This run uses the ASAP7 PDK with modified .lib files. The gates' delay, capacitance and power values were changed, so the results differ from those of the original ASAP7. The other PDK files (.lef, .gds, wire RC) are unchanged.

`config.mk`:
```
export PLATFORM = asap7
export DESIGN_NAME = phase_seq
export DESIGN_NICKNAME = d
export VERILOG_FILES = /design/src/rtl/phase_seq_pkg.sv /design/src/rtl/phase_seq_sat_counter.sv /design/src/rtl/phase_seq.sv
export SDC_FILE = /design/constraint.sdc
export NUM_CORES = 1
export LEC_CHECK = 0
export BUFFER_PORTS_ARGS = -buffer_cell BUFx2_ASAP7_75t_R
export CAP_MARGIN = 20
export CORE_UTILIZATION = 55
export CORNER = TC
export CTS_BUF_LIST = BUFx4_ASAP7_75t_R BUFx8_ASAP7_75t_R
export CTS_CLUSTER_SIZE = 8
export DETAILED_ROUTE_END_ITERATION = 16
export PLACE_DENSITY = 0.8
export SYNTH_ARGS = -nofsm -noshare
export SYNTH_HDL_FRONTEND = slang
export SYNTH_SLANG_ARGS = --single-unit
export TC_NLDM_LIB_FILES = /design/modified/asap7sc7p5t_AO_RVT_TT_nldm_211120.lib /design/modified/asap7sc7p5t_INVBUF_RVT_TT_nldm_220122.lib /design/modified/asap7sc7p5t_OA_RVT_TT_nldm_211120.lib /design/modified/asap7sc7p5t_SIMPLE_RVT_TT_nldm_211120.lib /design/modified/asap7sc7p5t_SEQ_RVT_TT_nldm_220123.lib
export TNS_END_PERCENT = 30
```
`constraint.sdc`:
```
# times in ps, capacitances in fF
create_clock -name clk -period 500 [get_ports clk]
set_input_delay 25 -clock clk [delete_from_list [all_inputs] [get_ports clk]]
set_output_delay 25 -clock clk [all_outputs]
set_load 0.5 [all_outputs]
```
`src/rtl/phase_seq_pkg.sv`:
```
// Shared definitions for the phase sequencer: phase encodings, the top-level
// state enum and the MIPS opcode/funct fields it decodes.
package phase_seq_pkg;

  localparam logic [4:0] P0 = 5'b00001;  // fetch
  localparam logic [4:0] P1 = 5'b00010;  // decode
  localparam logic [4:0] P2 = 5'b00100;  // execute
  localparam logic [4:0] P3 = 5'b01000;  // load/store
  localparam logic [4:0] P4 = 5'b10000;  // writeback

  typedef enum logic [1:0] {
    IDLE  = 2'd0,
    RUN   = 2'd1,
    HALT  = 2'd2,
    FAULT = 2'd3
  } state_t;

  localparam logic [5:0] OP_SPECIAL = 6'b000000;
  localparam logic [5:0] FN_BREAK   = 6'b001101;
  localparam logic [2:0] LOAD_PFX   = 3'b100;
  localparam logic [2:0] STORE_PFX  = 3'b101;

  function automatic logic is_mem_op(input logic [5:0] op);
    return (op[5:3] == LOAD_PFX) || (op[5:3] == STORE_PFX);
  endfunction

endpackage

```
`src/rtl/phase_seq_sat_counter.sv`:
```
// Up-counter that sticks at all-ones instead of wrapping.
module sat_counter #(
  parameter int W = 32
) (
  input  logic         clk,
  input  logic         reset,
  input  logic         inc,
  output logic [W-1:0] q
);

  localparam logic [W-1:0] ONE = W'(1);

  logic [W-1:0] q_reg;

  always_ff @(posedge clk or posedge reset) begin
    if (reset) begin
      q_reg <= '0;
    end else if (inc && (q_reg != '1)) begin
      q_reg <= q_reg + ONE;
    end
  end

  assign q = q_reg;

endmodule

```
`src/rtl/phase_seq.sv`:
```
// Multi-cycle MIPS phase sequencer: one-hot P0..P4 with memory handshake stalls,
// timeout fault, BREAK halt and saturating activity counters.
module phase_seq
  import phase_seq_pkg::*;
#(
  parameter int CNT_W    = 32,
  parameter int MAX_WAIT = 15
) (
  input  logic             clk,
  input  logic             reset,
  input  logic             run,
  input  logic [5:0]       op,
  input  logic [5:0]       irfunc,
  input  logic             mem_ack,
  output logic [4:0]       p,
  output logic             mem_req,
  output logic             halted,
  output logic             timeout,
  output logic [CNT_W-1:0] cycle_cnt,
  output logic [CNT_W-1:0] instr_cnt
);

  localparam int WAIT_W = $clog2(MAX_WAIT + 1);
  localparam logic [WAIT_W-1:0] WAIT_LAST = WAIT_W'(MAX_WAIT - 1);
  localparam logic [WAIT_W-1:0] WAIT_ONE  = WAIT_W'(1);

  state_t              state_reg, state_next;
  logic [4:0]          p_reg, p_next;
  logic [WAIT_W-1:0]   wait_reg, wait_next;
  logic                halted_reg, halted_next;
  logic                timeout_reg, timeout_next;
  logic                req_c;
  logic                retire;
  logic                is_break;

  always_ff @(posedge clk or posedge reset) begin
    if (reset) begin
      state_reg   <= IDLE;
      p_reg       <= '0;
      wait_reg    <= '0;
      halted_reg  <= 1'b0;
      timeout_reg <= 1'b0;
    end else begin
      state_reg   <= state_next;
      p_reg       <= p_next;
      wait_reg    <= wait_next;
      halted_reg  <= halted_next;
      timeout_reg <= timeout_next;
    end
  end

  always_comb begin
    state_next   = state_reg;
    p_next       = p_reg;
    wait_next    = wait_reg;
    halted_next  = halted_reg;
    timeout_next = timeout_reg;
    req_c        = 1'b0;
    retire       = 1'b0;
    is_break     = (op == OP_SPECIAL) && (irfunc == FN_BREAK);

    case (state_reg)
      IDLE: begin
        if (run) begin
          state_next = RUN;
          p_next     = P0;
        end
      end

      RUN: begin
        req_c = (p_reg == P0) || ((p_reg == P3) && is_mem_op(op));
        if (req_c) begin
          // An ack on the last allowed cycle still completes the access.
          if (mem_ack) begin
            wait_next = '0;
            p_next    = (p_reg == P0) ? P1 : P4;
          end else if (wait_reg == WAIT_LAST) begin
            state_next   = FAULT;
            p_next       = '0;
            timeout_next = 1'b1;
          end else begin
            wait_next = wait_reg + WAIT_ONE;
          end
        end else begin
          case (p_reg)
            P1: begin
              if (is_break) begin
                state_next  = HALT;
                p_next      = '0;
                halted_next = 1'b1;
                retire      = 1'b1;
              end else begin
                p_next = P2;
              end
            end
            P2: p_next = P3;
            P3: p_next = P4;
            P4: begin
              retire = 1'b1;
              if (run) begin
                p_next = P0;
              end else begin
                state_next = IDLE;
                p_next     = '0;
              end
            end
            default: ;
          endcase
        end
      end

      default: ;  // HALT and FAULT wait for reset
    endcase
  end

  assign p       = p_reg;
  assign mem_req = req_c;
  assign halted  = halted_reg;
  assign timeout = timeout_reg;

  sat_counter #(.W(CNT_W)) u_cycle_cnt (
    .clk   (clk),
    .reset (reset),
    .inc   (state_reg == RUN),
    .q     (cycle_cnt)
  );

  sat_counter #(.W(CNT_W)) u_instr_cnt (
    .clk   (clk),
    .reset (reset),
    .inc   (retire),
    .q     (instr_cnt)
  );

endmodule

```
`asap7_excerpts/config.mk`:
```
# From asap7/config.mk (excerpt)
# A value set with ?= is a default, which the design's own settings replace.
export DONT_USE_CELLS          = *x1p*_ASAP7* *xp*_ASAP7*
export DONT_USE_CELLS          += SDF* ICG*
export IO_PLACER_H             ?= M4
export IO_PLACER_V             ?= M5
export MIN_ROUTING_LAYER       ?= M2
export MIN_CLK_ROUTING_LAYER   ?= M4
export MAX_ROUTING_LAYER       ?= M7
```
`asap7_excerpts/tech.lef`:
```
# From asap7/lef/asap7_tech_1x_201209.lef (excerpt)
LAYER M1
  TYPE ROUTING ;
  DIRECTION VERTICAL ;
  PITCH 0.036 ;
  WIDTH 0.018 ;
END M1
LAYER M2
  TYPE ROUTING ;
  DIRECTION HORIZONTAL ;
  WIDTH 0.018 ;
  PITCH 0.045 0.036 ;
END M2
LAYER M3
  TYPE ROUTING ;
  DIRECTION VERTICAL ;
  PITCH 0.036 ;
  WIDTH 0.018 ;
END M3
LAYER M4
  TYPE ROUTING ;
  DIRECTION HORIZONTAL ;
  PITCH 0.048 ;
  WIDTH 0.024 ;
END M4
LAYER M5
  TYPE ROUTING ;
  DIRECTION VERTICAL ;
  PITCH 0.048 ;
  WIDTH 0.024 ;
END M5
LAYER M6
  TYPE ROUTING ;
  DIRECTION HORIZONTAL ;
  PITCH 0.064 ;
  WIDTH 0.032 ;
END M6
LAYER M7
  TYPE ROUTING ;
  DIRECTION VERTICAL ;
  PITCH 0.064 ;
  WIDTH 0.032 ;
  TYPE ROUTING ;
  DIRECTION VERTICAL ;
END M7
# From asap7/lef/asap7sc7p5t_28_R_1x_220121a.lef (excerpt)
SITE asap7sc7p5t
  CLASS CORE ;
  SIZE 0.054 BY 0.270 ;
END asap7sc7p5t
```
`asap7_excerpts/setRC.tcl`:
```
# From asap7/setRC.tcl (excerpt)
# kohm/um and fF/um, for estimates until the routed wires are extracted.
set_layer_rc -layer M2 -resistance 4.62311E-02 -capacitance 1.84542E-01
set_layer_rc -layer M3 -resistance 3.63251E-02 -capacitance 1.53955E-01
set_layer_rc -layer M4 -resistance 2.03083E-02 -capacitance 1.89434E-01
set_layer_rc -layer M5 -resistance 1.93005E-02 -capacitance 1.71593E-01
set_layer_rc -layer M6 -resistance 1.18619E-02 -capacitance 1.76146E-01
set_layer_rc -layer M7 -resistance 1.25311E-02 -capacitance 1.47030E-01
set_wire_rc -signal -resistance 3.23151E-02 -capacitance 1.73323E-01
set_wire_rc -clock -resistance 5.13971E-02 -capacitance 1.44549E-01
```
`asap7_excerpts/modified/cells.lib`:
```
/* modified .lib (not the original values) */
/* Excerpt of the modified library that the flow read. It holds, for a selection of cell families,
   the type with the most instances after synthesis. It also covers part of the worst setup path
   after synthesis. Delay tables are given for some arcs of that path, cut to the rows and columns
   near its slews and loads. Of an arc's conditions, only those that set its delay on the path are
   kept. Further tables are examples, with their first few index points only. Units and nominal
   conditions, the same in each file, are given once. Everything else is left out. */
/* /design/modified/asap7sc7p5t_AO_RVT_TT_nldm_211120.lib (modified) */
library (asap7sc7p5t_AO_RVT_TT_nldm_211120) {
  delay_model : table_lookup;
  capacitive_load_unit (1,ff);
  leakage_power_unit : "1pW";
  time_unit : "1ps";
  voltage_unit : "1V";
  input_threshold_pct_fall : 50;
  input_threshold_pct_rise : 50;
  nom_voltage : 0.7;
  output_threshold_pct_fall : 50;
  output_threshold_pct_rise : 50;
  slew_lower_threshold_pct_fall : 10;
  slew_lower_threshold_pct_rise : 10;
  slew_upper_threshold_pct_fall : 90;
  slew_upper_threshold_pct_rise : 90;
  lu_table_template (delay_template_7x7_x1) {
    variable_1 : input_net_transition;
    variable_2 : total_output_net_capacitance;
  }
  cell (AO211x2_ASAP7_75t_R) {
    area : 0.23328;
    pin (Y) {
      direction : output;
      function : "(A1 * A2) + (B) + (C)";
      max_capacitance : 92.16;
      timing () {
        related_pin : "B";
        timing_sense : positive_unate;
        timing_type : combinational;
        when : "(A1 * !A2 * !C)";
        cell_fall (delay_template_7x7_x1) {
          index_1 ("20, 40, 80");
          index_2 ("1.44, 2.88, 5.76");
          values ( \
            "35.9476, 40.4744, 47.9955", \
            "41.639, 46.2553, 53.9248", \
            "49.5717, 54.3768, 62.1987" \
          );
        }
      }
    }
    pin (A1) {
      direction : input;
      capacitance : 1.17605;
      rise_capacitance : 1.15664;
      fall_capacitance : 1.17605;
    }
    pin (A2) {
      direction : input;
      capacitance : 1.10811;
      rise_capacitance : 1.09823;
      fall_capacitance : 1.10811;
    }
    pin (B) {
      direction : input;
      capacitance : 1.06617;
      rise_capacitance : 1.04837;
      fall_capacitance : 1.06617;
    }
    pin (C) {
      direction : input;
      capacitance : 1.11783;
      rise_capacitance : 1.11783;
      fall_capacitance : 1.11546;
    }
  }
  cell (AO21x1_ASAP7_75t_R) {
    area : 0.08748;
    leakage_power () {
      value : 178.36;
    }
    pin (Y) {
      direction : output;
      function : "(A1 * A2) + (B)";
      max_capacitance : 46.08;
    }
    pin (A1) {
      direction : input;
      capacitance : 0.722832;
      rise_capacitance : 0.722832;
      fall_capacitance : 0.711723;
    }
    pin (A2) {
      direction : input;
      capacitance : 0.741026;
      rise_capacitance : 0.741026;
      fall_capacitance : 0.740493;
    }
    pin (B) {
      direction : input;
      capacitance : 0.741958;
      rise_capacitance : 0.733863;
      fall_capacitance : 0.741958;
    }
  }
}
/* /design/modified/asap7sc7p5t_INVBUF_RVT_TT_nldm_220122.lib (modified) */
library (asap7sc7p5t_INVBUF_RVT_TT_nldm_211120) {
  lu_table_template (delay_template_7x7_x1) {
    variable_1 : input_net_transition;
    variable_2 : total_output_net_capacitance;
  }
  cell (BUFx2_ASAP7_75t_R) {
    area : 0.0729;
    leakage_power () {
      value : 263.302;
    }
    pin (Y) {
      direction : output;
      function : "A";
      max_capacitance : 92.16;
    }
    pin (A) {
      direction : input;
      capacitance : 0.577021;
      rise_capacitance : 0.577021;
      fall_capacitance : 0.576968;
    }
  }
  cell (BUFx6f_ASAP7_75t_R) {
    area : 0.1458;
    pin (Y) {
      direction : output;
      function : "A";
      max_capacitance : 184.32;
      timing () {
        related_pin : "A";
        timing_sense : positive_unate;
        timing_type : combinational;
        cell_fall (delay_template_7x7_x1) {
          index_1 ("10, 20");
          index_2 ("5.76, 11.52");
          values ( \
            "27.9107, 33.185", \
            "32.8705, 38.1454" \
          );
        }
      }
    }
    pin (A) {
      direction : input;
      capacitance : 1.2991;
      rise_capacitance : 1.29783;
      fall_capacitance : 1.2991;
    }
  }
  cell (INVx1_ASAP7_75t_R) {
    area : 0.04374;
    leakage_power () {
      value : 64.4601;
    }
    pin (Y) {
      direction : output;
      function : "!A";
      max_capacitance : 46.08;
      timing () {
        related_pin : "A";
        timing_sense : negative_unate;
        timing_type : combinational;
        cell_rise (delay_template_7x7_x1) {
          index_1 ("5, 10");
          index_2 ("0.72, 1.44");
          values ( \
            "9.18651, 13.0889", \
            "11.5701, 15.4491" \
          );
        }
      }
    }
    pin (A) {
      direction : input;
      capacitance : 0.719116;
      rise_capacitance : 0.719116;
      fall_capacitance : 0.718791;
    }
  }
}
/* /design/modified/asap7sc7p5t_OA_RVT_TT_nldm_211120.lib (modified) */
library (asap7sc7p5t_OA_RVT_TT_nldm_211120) {
  lu_table_template (delay_template_7x7_x1) {
    variable_1 : input_net_transition;
    variable_2 : total_output_net_capacitance;
  }
  cell (OAI21x1_ASAP7_75t_R) {
    area : 0.11664;
    leakage_power () {
      value : 179.309;
    }
    pin (Y) {
      direction : output;
      function : "(!A1 * !A2) + (!B)";
      max_capacitance : 46.08;
      timing () {
        related_pin : "A1";
        timing_sense : negative_unate;
        timing_type : combinational;
        cell_rise (delay_template_7x7_x1) {
          index_1 ("5, 10");
          index_2 ("0.72, 1.44");
          values ( \
            "11.5714, 14.7632", \
            "13.2704, 16.4942" \
          );
        }
      }
    }
    pin (A1) {
      direction : input;
      capacitance : 1.20139;
      rise_capacitance : 1.20139;
      fall_capacitance : 1.18481;
    }
    pin (A2) {
      direction : input;
      capacitance : 1.0287;
      rise_capacitance : 1.0287;
      fall_capacitance : 1.02862;
    }
    pin (B) {
      direction : input;
      capacitance : 1.35075;
      rise_capacitance : 1.34843;
      fall_capacitance : 1.35075;
    }
  }
}
/* /design/modified/asap7sc7p5t_SIMPLE_RVT_TT_nldm_211120.lib (modified) */
library (asap7sc7p5t_SIMPLE_RVT_TT_nldm_211120) {
  lu_table_template (delay_template_7x7_x1) {
    variable_1 : input_net_transition;
    variable_2 : total_output_net_capacitance;
  }
  power_lut_template (power_template_7x7_x1) {
    variable_1 : input_transition_time;
    variable_2 : total_output_net_capacitance;
  }
  cell (AND2x2_ASAP7_75t_R) {
    area : 0.08748;
    leakage_power () {
      value : 187.233;
    }
    pin (Y) {
      direction : output;
      function : "(A * B)";
      max_capacitance : 92.16;
      timing () {
        related_pin : "A";
        timing_sense : positive_unate;
        timing_type : combinational;
        cell_rise (delay_template_7x7_x1) {
          index_1 ("5, 10");
          index_2 ("1.44, 2.88");
          values ( \
            "26.0967, 30.9089", \
            "27.7235, 32.5212" \
          );
        }
      }
    }
    pin (A) {
      direction : input;
      capacitance : 0.468826;
      rise_capacitance : 0.468826;
      fall_capacitance : 0.456;
    }
    pin (B) {
      direction : input;
      capacitance : 0.510532;
      rise_capacitance : 0.510244;
      fall_capacitance : 0.510532;
    }
  }
  cell (NAND2x1_ASAP7_75t_R) {
    area : 0.08748;
    leakage_power () {
      value : 130.467;
    }
    pin (Y) {
      direction : output;
      function : "(!A) + (!B)";
      max_capacitance : 46.08;
      timing () {
        related_pin : "A";
        timing_sense : negative_unate;
        timing_type : combinational;
        cell_rise (delay_template_7x7_x1) {
          index_1 ("5, 10");
          index_2 ("0.72, 1.44");
          values ( \
            "9.75447, 12.5408", \
            "11.3669, 14.2448" \
          );
        }
      }
    }
    pin (A) {
      direction : input;
      capacitance : 1.29714;
      rise_capacitance : 1.29714;
      fall_capacitance : 1.2497;
    }
    pin (B) {
      direction : input;
      capacitance : 1.29733;
      rise_capacitance : 1.29538;
      fall_capacitance : 1.29733;
    }
  }
  cell (NOR2x1_ASAP7_75t_R) {
    area : 0.08748;
    leakage_power () {
      value : 149.354;
    }
    pin (Y) {
      direction : output;
      function : "(!A * !B)";
      max_capacitance : 46.08;
      timing () {
        related_pin : "A";
        timing_sense : negative_unate;
        timing_type : combinational;
        cell_rise (delay_template_7x7_x1) {
          index_1 ("5, 10, 20");
          index_2 ("0.72, 1.44, 2.88");
          values ( \
            "13.0096, 16.9424, 24.69", \
            "15.1173, 19.0811, 26.869", \
            "18.4636, 22.8743, 30.704" \
          );
        }
      }
    }
    pin (A) {
      direction : input;
      capacitance : 1.38188;
      rise_capacitance : 1.32997;
      fall_capacitance : 1.38188;
    }
    pin (B) {
      direction : input;
      capacitance : 1.40371;
      rise_capacitance : 1.40371;
      fall_capacitance : 1.4003;
    }
  }
  cell (OR4x1_ASAP7_75t_R) {
    area : 0.10206;
    leakage_power () {
      value : 103.927;
    }
    pin (Y) {
      direction : output;
      function : "(A) + (B) + (C) + (D)";
      max_capacitance : 46.08;
      internal_power () {
        related_pin : "D";
        rise_power (power_template_7x7_x1) {
          index_1 ("5, 10, 20");
          index_2 ("0.72, 1.44");
          values ( \
            "0.0894615, 0.0931423", \
            "0.086602, 0.090107", \
            "0.0829093, 0.0854571" \
          );
        }
      }
    }
    pin (A) {
      direction : input;
      capacitance : 0.602137;
      rise_capacitance : 0.602137;
      fall_capacitance : 0.598423;
    }
    pin (B) {
      direction : input;
      capacitance : 0.557374;
      rise_capacitance : 0.546485;
      fall_capacitance : 0.557374;
    }
    pin (C) {
      direction : input;
      capacitance : 0.553255;
      rise_capacitance : 0.542399;
      fall_capacitance : 0.553255;
    }
    pin (D) {
      direction : input;
      capacitance : 0.572904;
      rise_capacitance : 0.56034;
      fall_capacitance : 0.572904;
    }
  }
  cell (OR5x1_ASAP7_75t_R) {
    area : 0.11664;
    pin (Y) {
      direction : output;
      function : "(A) + (B) + (C) + (D) + (E)";
      max_capacitance : 46.08;
      timing () {
        related_pin : "E";
        timing_sense : positive_unate;
        timing_type : combinational;
        cell_fall (delay_template_7x7_x1) {
          index_1 ("20, 40, 80");
          index_2 ("0.72, 1.44");
          values ( \
            "67.7807, 74.1173", \
            "72.3036, 78.6593", \
            "79.0896, 85.563" \
          );
        }
      }
    }
    pin (A) {
      direction : input;
      capacitance : 0.521828;
      rise_capacitance : 0.521828;
      fall_capacitance : 0.52045;
    }
    pin (B) {
      direction : input;
      capacitance : 0.474364;
      rise_capacitance : 0.462738;
      fall_capacitance : 0.474364;
    }
    pin (C) {
      direction : input;
      capacitance : 0.472686;
      rise_capacitance : 0.460727;
      fall_capacitance : 0.472686;
    }
    pin (D) {
      direction : input;
      capacitance : 0.473322;
      rise_capacitance : 0.461611;
      fall_capacitance : 0.473322;
    }
    pin (E) {
      direction : input;
      capacitance : 0.511003;
      rise_capacitance : 0.498444;
      fall_capacitance : 0.511003;
    }
  }
  cell (TIEHIx1_ASAP7_75t_R) {
    area : 0.04374;
    leakage_power () {
      value : 1.62214;
    }
    pin (H) {
      direction : output;
      function : "1";
    }
  }
  cell (XNOR2x2_ASAP7_75t_R) {
    area : 0.16038;
    leakage_power () {
      value : 229.441;
    }
    pin (Y) {
      direction : output;
      function : "(A * B) + (!A * !B)";
      max_capacitance : 92.16;
      timing () {
        related_pin : "B";
        timing_sense : negative_unate;
        timing_type : combinational;
        when : "!A";
        cell_rise (delay_template_7x7_x1) {
          index_1 ("20, 40");
          index_2 ("1.44, 2.88");
          values ( \
            "32.7222, 36.0274", \
            "37.669, 40.9712" \
          );
        }
      }
      internal_power () {
        related_pin : "B";
        when : "!A";
        rise_power (power_template_7x7_x1) {
          index_1 ("5, 10");
          index_2 ("1.44, 2.88, 5.76");
          values ( \
            "0.244845, 0.248764, 0.252615", \
            "0.242866, 0.246622, 0.250333" \
          );
        }
      }
    }
    pin (A) {
      direction : input;
      capacitance : 1.27418;
      rise_capacitance : 1.26859;
      fall_capacitance : 1.27418;
    }
    pin (B) {
      direction : input;
      capacitance : 1.23186;
      rise_capacitance : 1.23186;
      fall_capacitance : 1.09486;
    }
  }
}
/* /design/modified/asap7sc7p5t_SEQ_RVT_TT_nldm_220123.lib (modified) */
library (asap7sc7p5t_SEQ_RVT_TT_nldm_220123) {
  lu_table_template (delay_template_7x7) {
    variable_1 : input_net_transition;
    variable_2 : total_output_net_capacitance;
  }
  power_lut_template (passive_power_template_7x1) {
    variable_1 : input_transition_time;
  }
  cell (DFFASRHQNx1_ASAP7_75t_R) {
    area : 0.37908;
    leakage_power () {
      value : 288.555;
    }
    pin (QN) {
      direction : output;
      function : "IQN";
      max_capacitance : 46.08;
      timing () {
        related_pin : "CLK";
        timing_sense : non_unate;
        timing_type : rising_edge;
        cell_fall (delay_template_7x7) {
          index_1 ("5, 10");
          index_2 ("2.88, 5.76");
          values ( \
            "63.1831, 75.8066", \
            "64.8087, 77.432" \
          );
        }
      }
    }
    pin (CLK) {
      direction : input;
      capacitance : 0.666575;
      rise_capacitance : 0.666575;
      fall_capacitance : 0.663978;
      internal_power () {
        when : "(!D * !RESETN * !SETN * !QN)";
        rise_power (passive_power_template_7x1) {
          index_1 ("5, 10, 20");
          values ( \
            "0.216281, 0.213927, 0.209975" \
          );
        }
      }
    }
    pin (D) {
      direction : input;
      capacitance : 0.808818;
      rise_capacitance : 0.808818;
      fall_capacitance : 0.804607;
    }
    pin (RESETN) {
      direction : input;
      capacitance : 1.0653;
      rise_capacitance : 1.0653;
      fall_capacitance : 1.06175;
    }
    pin (SETN) {
      direction : input;
      capacitance : 1.55441;
      rise_capacitance : 1.55123;
      fall_capacitance : 1.55441;
    }
    ff (IQN,IQNN) {
      clear : "!SETN";
      clocked_on : "CLK";
      next_state : "!D";
      preset : "!RESETN";
    }
  }
}
```
(results with the modified .lib)
Word level (Yosys, flattened, before mapping)
Index checks and enable logic that the tools add are counted.
Storage, ports and cells
  input bits: 16
  logic and storage cells: 71
  output and inout bits: 72
  flip-flop bits (word level): 77
Operators by class
  $add $sub $neg: 3
  reductions and logical operators: 14
  muxes and demuxes: 24
  bitwise gates (word level): 2
  equality and inequality tests: 21
Operators with widths (count)
  32-bit by 1-bit adder with 32-bit output, second input constant: 2
  32-bit != test, second input constant: 2
  5-bit 2-to-1 mux: 5
  5-bit case mux with 4 select lines: 1
  4-bit != test, second input constant: 4
  2-bit 2-to-1 mux: 6
  4-bit AND reduction: 3
  5-bit case mux with 2 select lines: 1
  4-bit 2-to-1 mux: 2
  2-bit case mux with 2 select lines: 2
  7-bit AND reduction: 1
  3-bit equality test, second input constant: 2
  6-bit by 4-bit equality test with 1-bit output, second input constant: 1
  6-bit logical NOT: 1
  3-bit != test, second input constant: 2
  6-bit != test, second input constant: 1
  5-bit by 1-bit equality test with 1-bit output, second input constant: 1
  5-bit by 2-bit equality test with 1-bit output, second input constant: 1
  5-bit by 3-bit equality test with 1-bit output, second input constant: 1
  5-bit by 4-bit equality test with 1-bit output, second input constant: 1
  5-bit equality test, second input constant: 1
  1-bit 2-to-1 mux: 5
  4-bit by 1-bit adder with 4-bit output, second input constant: 1
  4-bit equality test, second input constant: 1
  other kinds (10): 16

Longest topological paths before layout
  word-level depth: 7
  mapped depth: 8

Hierarchy
From an unflattened synthesis, not the netlist that was laid out.
Unflattened totals
  cell total of the unflattened synthesis: 438
  area, all modules: 64.414 µm²
Modules (own cells, without submodules)
  sat_counter (u_instr_cnt): sequential area each 12.131 µm², cells an instance 177, area each 26.638 µm², instances 1
  sat_counter (u_cycle_cnt): sequential area each 12.131 µm², cells an instance 166, area each 25.063 µm², instances 1
  phase_seq: sequential area each 4.928 µm², cells an instance 95, area each 12.714 µm², instances 1

Least setup slack after synthesis
No wires, ideal clock.
  path kind: register -> register
  from: register u_instr_cnt.q_reg[1] (netlist: u_instr_cnt.q[1])
  to: register u_instr_cnt.q_reg[22] (netlist: u_instr_cnt.q[22])
  period minus slack after synthesis: 480.2 ps
  library setup time: 18.0 ps
  path buffers: 2
  stages on the path, launching flop included: 9
  data required time: 482.0 ps
  data arrival time: 462.2 ps
  path slack: 19.8 ps
  path through: DFFASRHQNx1 > OR4x1 > OR5x1 > BUFx3 > OR3x1 > AO211x2 > BUFx6f > OR4x1 > XNOR2x2
Between the ends
  word-level cells in the longest chain between the ends: 2
  elaborated cells on any way between the ends: 3
  classes of those cells: 1 x add/sub; 1 x eq/ne; 1 x reduce/logical
RTL lines
  start: declaration: RTL line phase_seq_sat_counter.sv:13  | logic [W-1:0] q_reg;
  start signal: assignment: RTL line phase_seq_sat_counter.sv:19  | q_reg <= q_reg + ONE;
  branches (longest 2 deep; another with 32-bit by 1-bit adder with 32-bit output)
Several ways; the timed one is not identified.
A chain may end at the register's enable or synchronous reset.

Worst setup path after layout
  from: register u_cycle_cnt.q_reg[8] (netlist: u_cycle_cnt.q[8])
  to: register u_cycle_cnt.q_reg[14] (netlist: u_cycle_cnt.q[14])
Between the ends
  word-level cells in the longest chain between the ends: 2
  elaborated cells on any way between the ends: 3
  classes of those cells: 1 x add/sub; 1 x eq/ne; 1 x reduce/logical
RTL lines (RTL line)
  start: declaration: phase_seq_sat_counter.sv:13
  start signal: assignment: phase_seq_sat_counter.sv:19
  branches (longest 2 deep; another with 32-bit by 1-bit adder with 32-bit output)
Several ways; the timed one is not identified.

The excerpt's cells in the synthesized netlist
Cells by type
  INVx1: count 85, total area 3.718 µm²
  DFFASRHQNx1: count 77, total area 29.189 µm²
  XNOR2x2: count 52, total area 8.340 µm²
  OR4x1: count 43, total area 4.389 µm²
  OAI21x1: count 14, total area 1.633 µm²
  OR5x1: count 13, total area 1.516 µm²
  AND2x2: count 12, total area 1.050 µm²
  AO21x1: count 12, total area 1.050 µm²
  BUFx2: count 11, total area 0.802 µm²
  NAND2x1: count 8, total area 0.700 µm²
  NOR2x1: count 6, total area 0.525 µm²
  BUFx6f: count 3, total area 0.437 µm²
  AO211x2: count 1, total area 0.233 µm²
  TIEHIx1: count 1, total area 0.044 µm²
  other types (17): count 75, total area 7.523 µm²
  all cells: count 413, total area 61.149 µm²

Cell delays on the worst setup path before layout
No wires, ideal clock.
Launch
  path kind: register -> register
  launch clock arrival: 0.0 ps
Arc by arc
  DFFASRHQNx1: arc CLK -> QN, edge in and out rise -> fall, input slew 0.0 ps, fanout 6, load 4.26 fF, cell delay 67.6 ps
  OR4x1: arc A -> Y, edge in and out fall -> fall, input slew 44.1 ps, fanout 4, load 2.10 fF, cell delay 68.0 ps
  OR5x1: arc E -> Y, edge in and out fall -> fall, input slew 33.5 ps, fanout 1, load 0.68 fF, cell delay 70.5 ps
  BUFx3: arc A -> Y, edge in and out fall -> fall, input slew 22.3 ps, fanout 7, load 5.26 fF, cell delay 39.3 ps
  OR3x1: arc B -> Y, edge in and out fall -> fall, input slew 23.2 ps, fanout 3, load 2.09 fF, cell delay 53.2 ps
  AO211x2: arc B -> Y, edge in and out fall -> fall, input slew 29.8 ps, fanout 2, load 1.85 fF, cell delay 40.1 ps
  BUFx6f: arc A -> Y, edge in and out fall -> fall, input slew 16.9 ps, fanout 10, load 7.90 fF, cell delay 33.3 ps
  OR4x1: arc D -> Y, edge in and out fall -> fall, input slew 19.2 ps, fanout 1, load 1.09 fF, cell delay 58.1 ps
  XNOR2x2: arc B -> Y, edge in and out fall -> rise, input slew 23.9 ps, fanout 1, load 0.81 fF, cell delay 32.2 ps
At the end point
  data arrival time: 462.2 ps
  data required time: 482.0 ps
  path slack: 19.8 ps

(results with the modified .lib)
==> impl_metrics.tcl <==
set metrics [dict create \
    finClkSkew_ps 7.09 \
    first_iter_violations 112 \
    synth_area_sq_um 61.1 \
    fin_setup_tns_ps 0 \
    cp_num_buf_inv 1 \
    hp-class "primary input to register" \
    num-nets-final 609 \
    row_count 38 \
    vdd_drop_max_v 0.00146 \
    grtUsageTotal 0.0893 \
    fp.dieW_um 12.5 \
    tightest_slew_ps 134 \
    setup_viol 0 \
    path_max_fanout 21 \
    routedWlPerCell_um 1.71 \
    fmax_mhz 2070 \
    fin_crit_sh 0.966 \
    h-tree-depth 3 \
    crit_family "simple AND/OR/NAND/NOR gates" \
    cp_slowest_cell "OR5x1" \
    insertion_delay_ps 97 \
    cts_buffer_depth 2 \
    syn_avg_cell_area_sq_um 0.148 \
    ant_nets 0 \
    yosys_most_used_dff "DFFASRHQNx1" \
    clock_sinks 77 \
    path_class "register to register" \
    setup_ws_ps 17.2 \
    cts-root-buf "BUFx4" \
    synth_cell_types 31 \
    gr-total-overflow 0 \
    start_util 0.569 \
    final_area_sq_um 74.9 \
    first_pass_iters 4 \
    fin_crit_ps 483 \
    drt_wl_total_um 1150 \
    crit_top_cell "OR5x1" \
    route.detailed.drc 0 \
    cts_tree "done" \
    slowest_delay_ps 91 \
    clk_pin_slew_worst_paths_ps 41 \
    startpoint_type "register" \
    synth-async-reset-ratio 1.00 \
    p_leak_nw 81.7 \
    ys_warn_count 1 \
    die_y_um 12.5 \
    placed_cell_area_sq_um 72.8 \
    outcome "completed" \
    grt_max_degree 34 \
    drive_above_1_share 0.346 \
    numCtsBuffers 9 \
    via_per_inst 6.60 \
    yosysSeqAreaShare 0.477 \
    diodes 0 \
    grt_pass1_wl_um 1890 \
    die_area_sq_um 157 \
    place_ws_ps 25.4 \
    path_cells "OR4x1 -> OR5x1 -> NOR3x1 -> AO21x1 -> BUFx3 -> OR5x1 -> XNOR2x2" \
    finalMaxSlewViolations 0 \
    maxSlewHeadroom 0.582 \
    finalWeightedCongestion 0.555 \
    crit_arrival_ps 563 \
    power_density_nw_per_um2 2840 \
    synth_seq_cells 77 \
    pin_count 88 \
    critPathCaptureType "register" \
    port_buffers 87 \
    synthCells 413 \
    rsz0062_at_grt "false" \
    dpl.hpwl_um 891 \
    core_sq_um 107 \
    hold_viol 0 \
    worstPathRequired_ps 580 \
    cap_violations 0 \
    vias 4447 \
    first_global_vias 4229 \
    area_growth_pct 22.5 \
]
==> cells in the mapped netlist (all sizes together), types with 3 or more instances <==
cell,count,area [sq um]
BUF,16,1.41
DFFASRHQN,77,29.2
OA21,5,0.510
OAI21,14,1.63
NOR3,3,0.481
OR3,32,2.80
NAND2,8,0.700
XNOR2,52,8.34
OR2,8,0.700
OR5,13,1.52
AND5,5,0.583
OR4,43,4.39
AND4,3,0.306
AO21,12,1.05
AND3,3,0.262
INV,87,3.83
AO32,5,0.598
AND2,12,1.05
NOR2,6,0.525
==> power breakdown <==
group	leakage, nW	switching, mW	internal, mW
clock network	2.69	0.0819	0.0205
registers	12.7	0.000207	0.0956
logic	66.3	0.0130	0.00183
==> path summary, 6_finish.rpt <==
check	startpoint	endpoint	slack (ps)	cells past startpoint
max in group asynchronous	reset	u_instr_cnt.q[10]	339	5
hold reg to reg	timeout	timeout	54	1
setup reg to reg	u_cycle_cnt.q[8]	u_cycle_cnt.q[14]	17	7
min in group asynchronous	reset	u_cycle_cnt.q[26]	19	4
hold / removal	mem_ack	timeout	4	4
setup / recovery	u_cycle_cnt.q[8]	u_cycle_cnt.q[14]	17	7
==> logic make-up (layout without fill, tap and decap cells) <==
kind of cell | after synthesis | after routing | share of synthesized area
DFF | 77 | 77 | 0.477
and+or+nand+nor | 137 | 137 | 0.220
AOI/OAI and AO/OA | 42 | 42 | 0.0768
other | 1 | 77 | 0.000715
buffers and inverters | 103 | 212 | 0.0858
xor gates and xnor gates | 53 | 53 | 0.139
==> area by class of cell <==
cell class / instances / area (sq um)
clock buffer: 9 / 0.919
clock inverter: 7 / 0.481
fill: 557 / 32.6
inverter: 87 / 3.88
multi-input combinational: 232 / 26.7
sequential: 77 / 29.2
tap: 76 / 2.22
tie: 77 / 3.37
timing repair buffer: 109 / 8.18
==> per-layer routing <==
| metal | global-route usage | routed length [um] | vias up | share of wire |
|---|---|---|---|---|
| M1 | - | - | 1664 | - |
| M2 | 0.195 | 396 | 2411 | 0.34 |
| M3 | 0.178 | 581 | 309 | 0.50 |
| M4 | 0.0283 | 120 | 63 | 0.10 |
| M5 | 0.0384 | 52 | 0 | 0.045 |
| M6 | 0 | 0 | 0 | 0 |
| M7 | 0 | 0 | - | 0 |
==> what timing repair did <==
item                                   4_1_cts  5_1_grt
gates resized for setup                      0        0
endpoints found under the hold margin       36        0
hold buffers                                10        0
setup buffers                                0        0
==> cells in the final DEF, fill, tap and decap left out, types with 11 or more instances in the layout <==
master / synthesis / final
AND2x2: 12 / 12
AO21x1: 12 / 12
BUFx2: 11 / 97
BUFx3: 2 / 11
DFFASRHQNx1: 77 / 77
INVx1: 85 / 86
OAI21x1: 14 / 14
OR3x1: 32 / 32
OR4x1: 43 / 43
OR5x1: 13 / 13
TIEHIx1: 1 / 77
XNOR2x2: 52 / 52
==> through the flow <==
step           instances  total power [mW]   util  hold WS (ps)
6_report             674             0.213  0.697          4.40
5_1_grt              674             0.222  0.697          3.66
4_1_cts              674             0.214  0.697          3.65
3_5_place_dp         648             0.114  0.677          56.9
3_3_place_gp         648             0.114  0.677          56.4
2_1_floorplan        489             0.111      -          43.4
==> worst register-to-register path, stage by stage, from the launching register on <==
cell and delay, ps:
DFFASRHQNx1 82, OR4x1 72, OR5x1 91, NOR3x1 43, AO21x1 35, BUFx3 54, OR5x1 63, XNOR2x2 27
(Power assumes the default switching activity.)
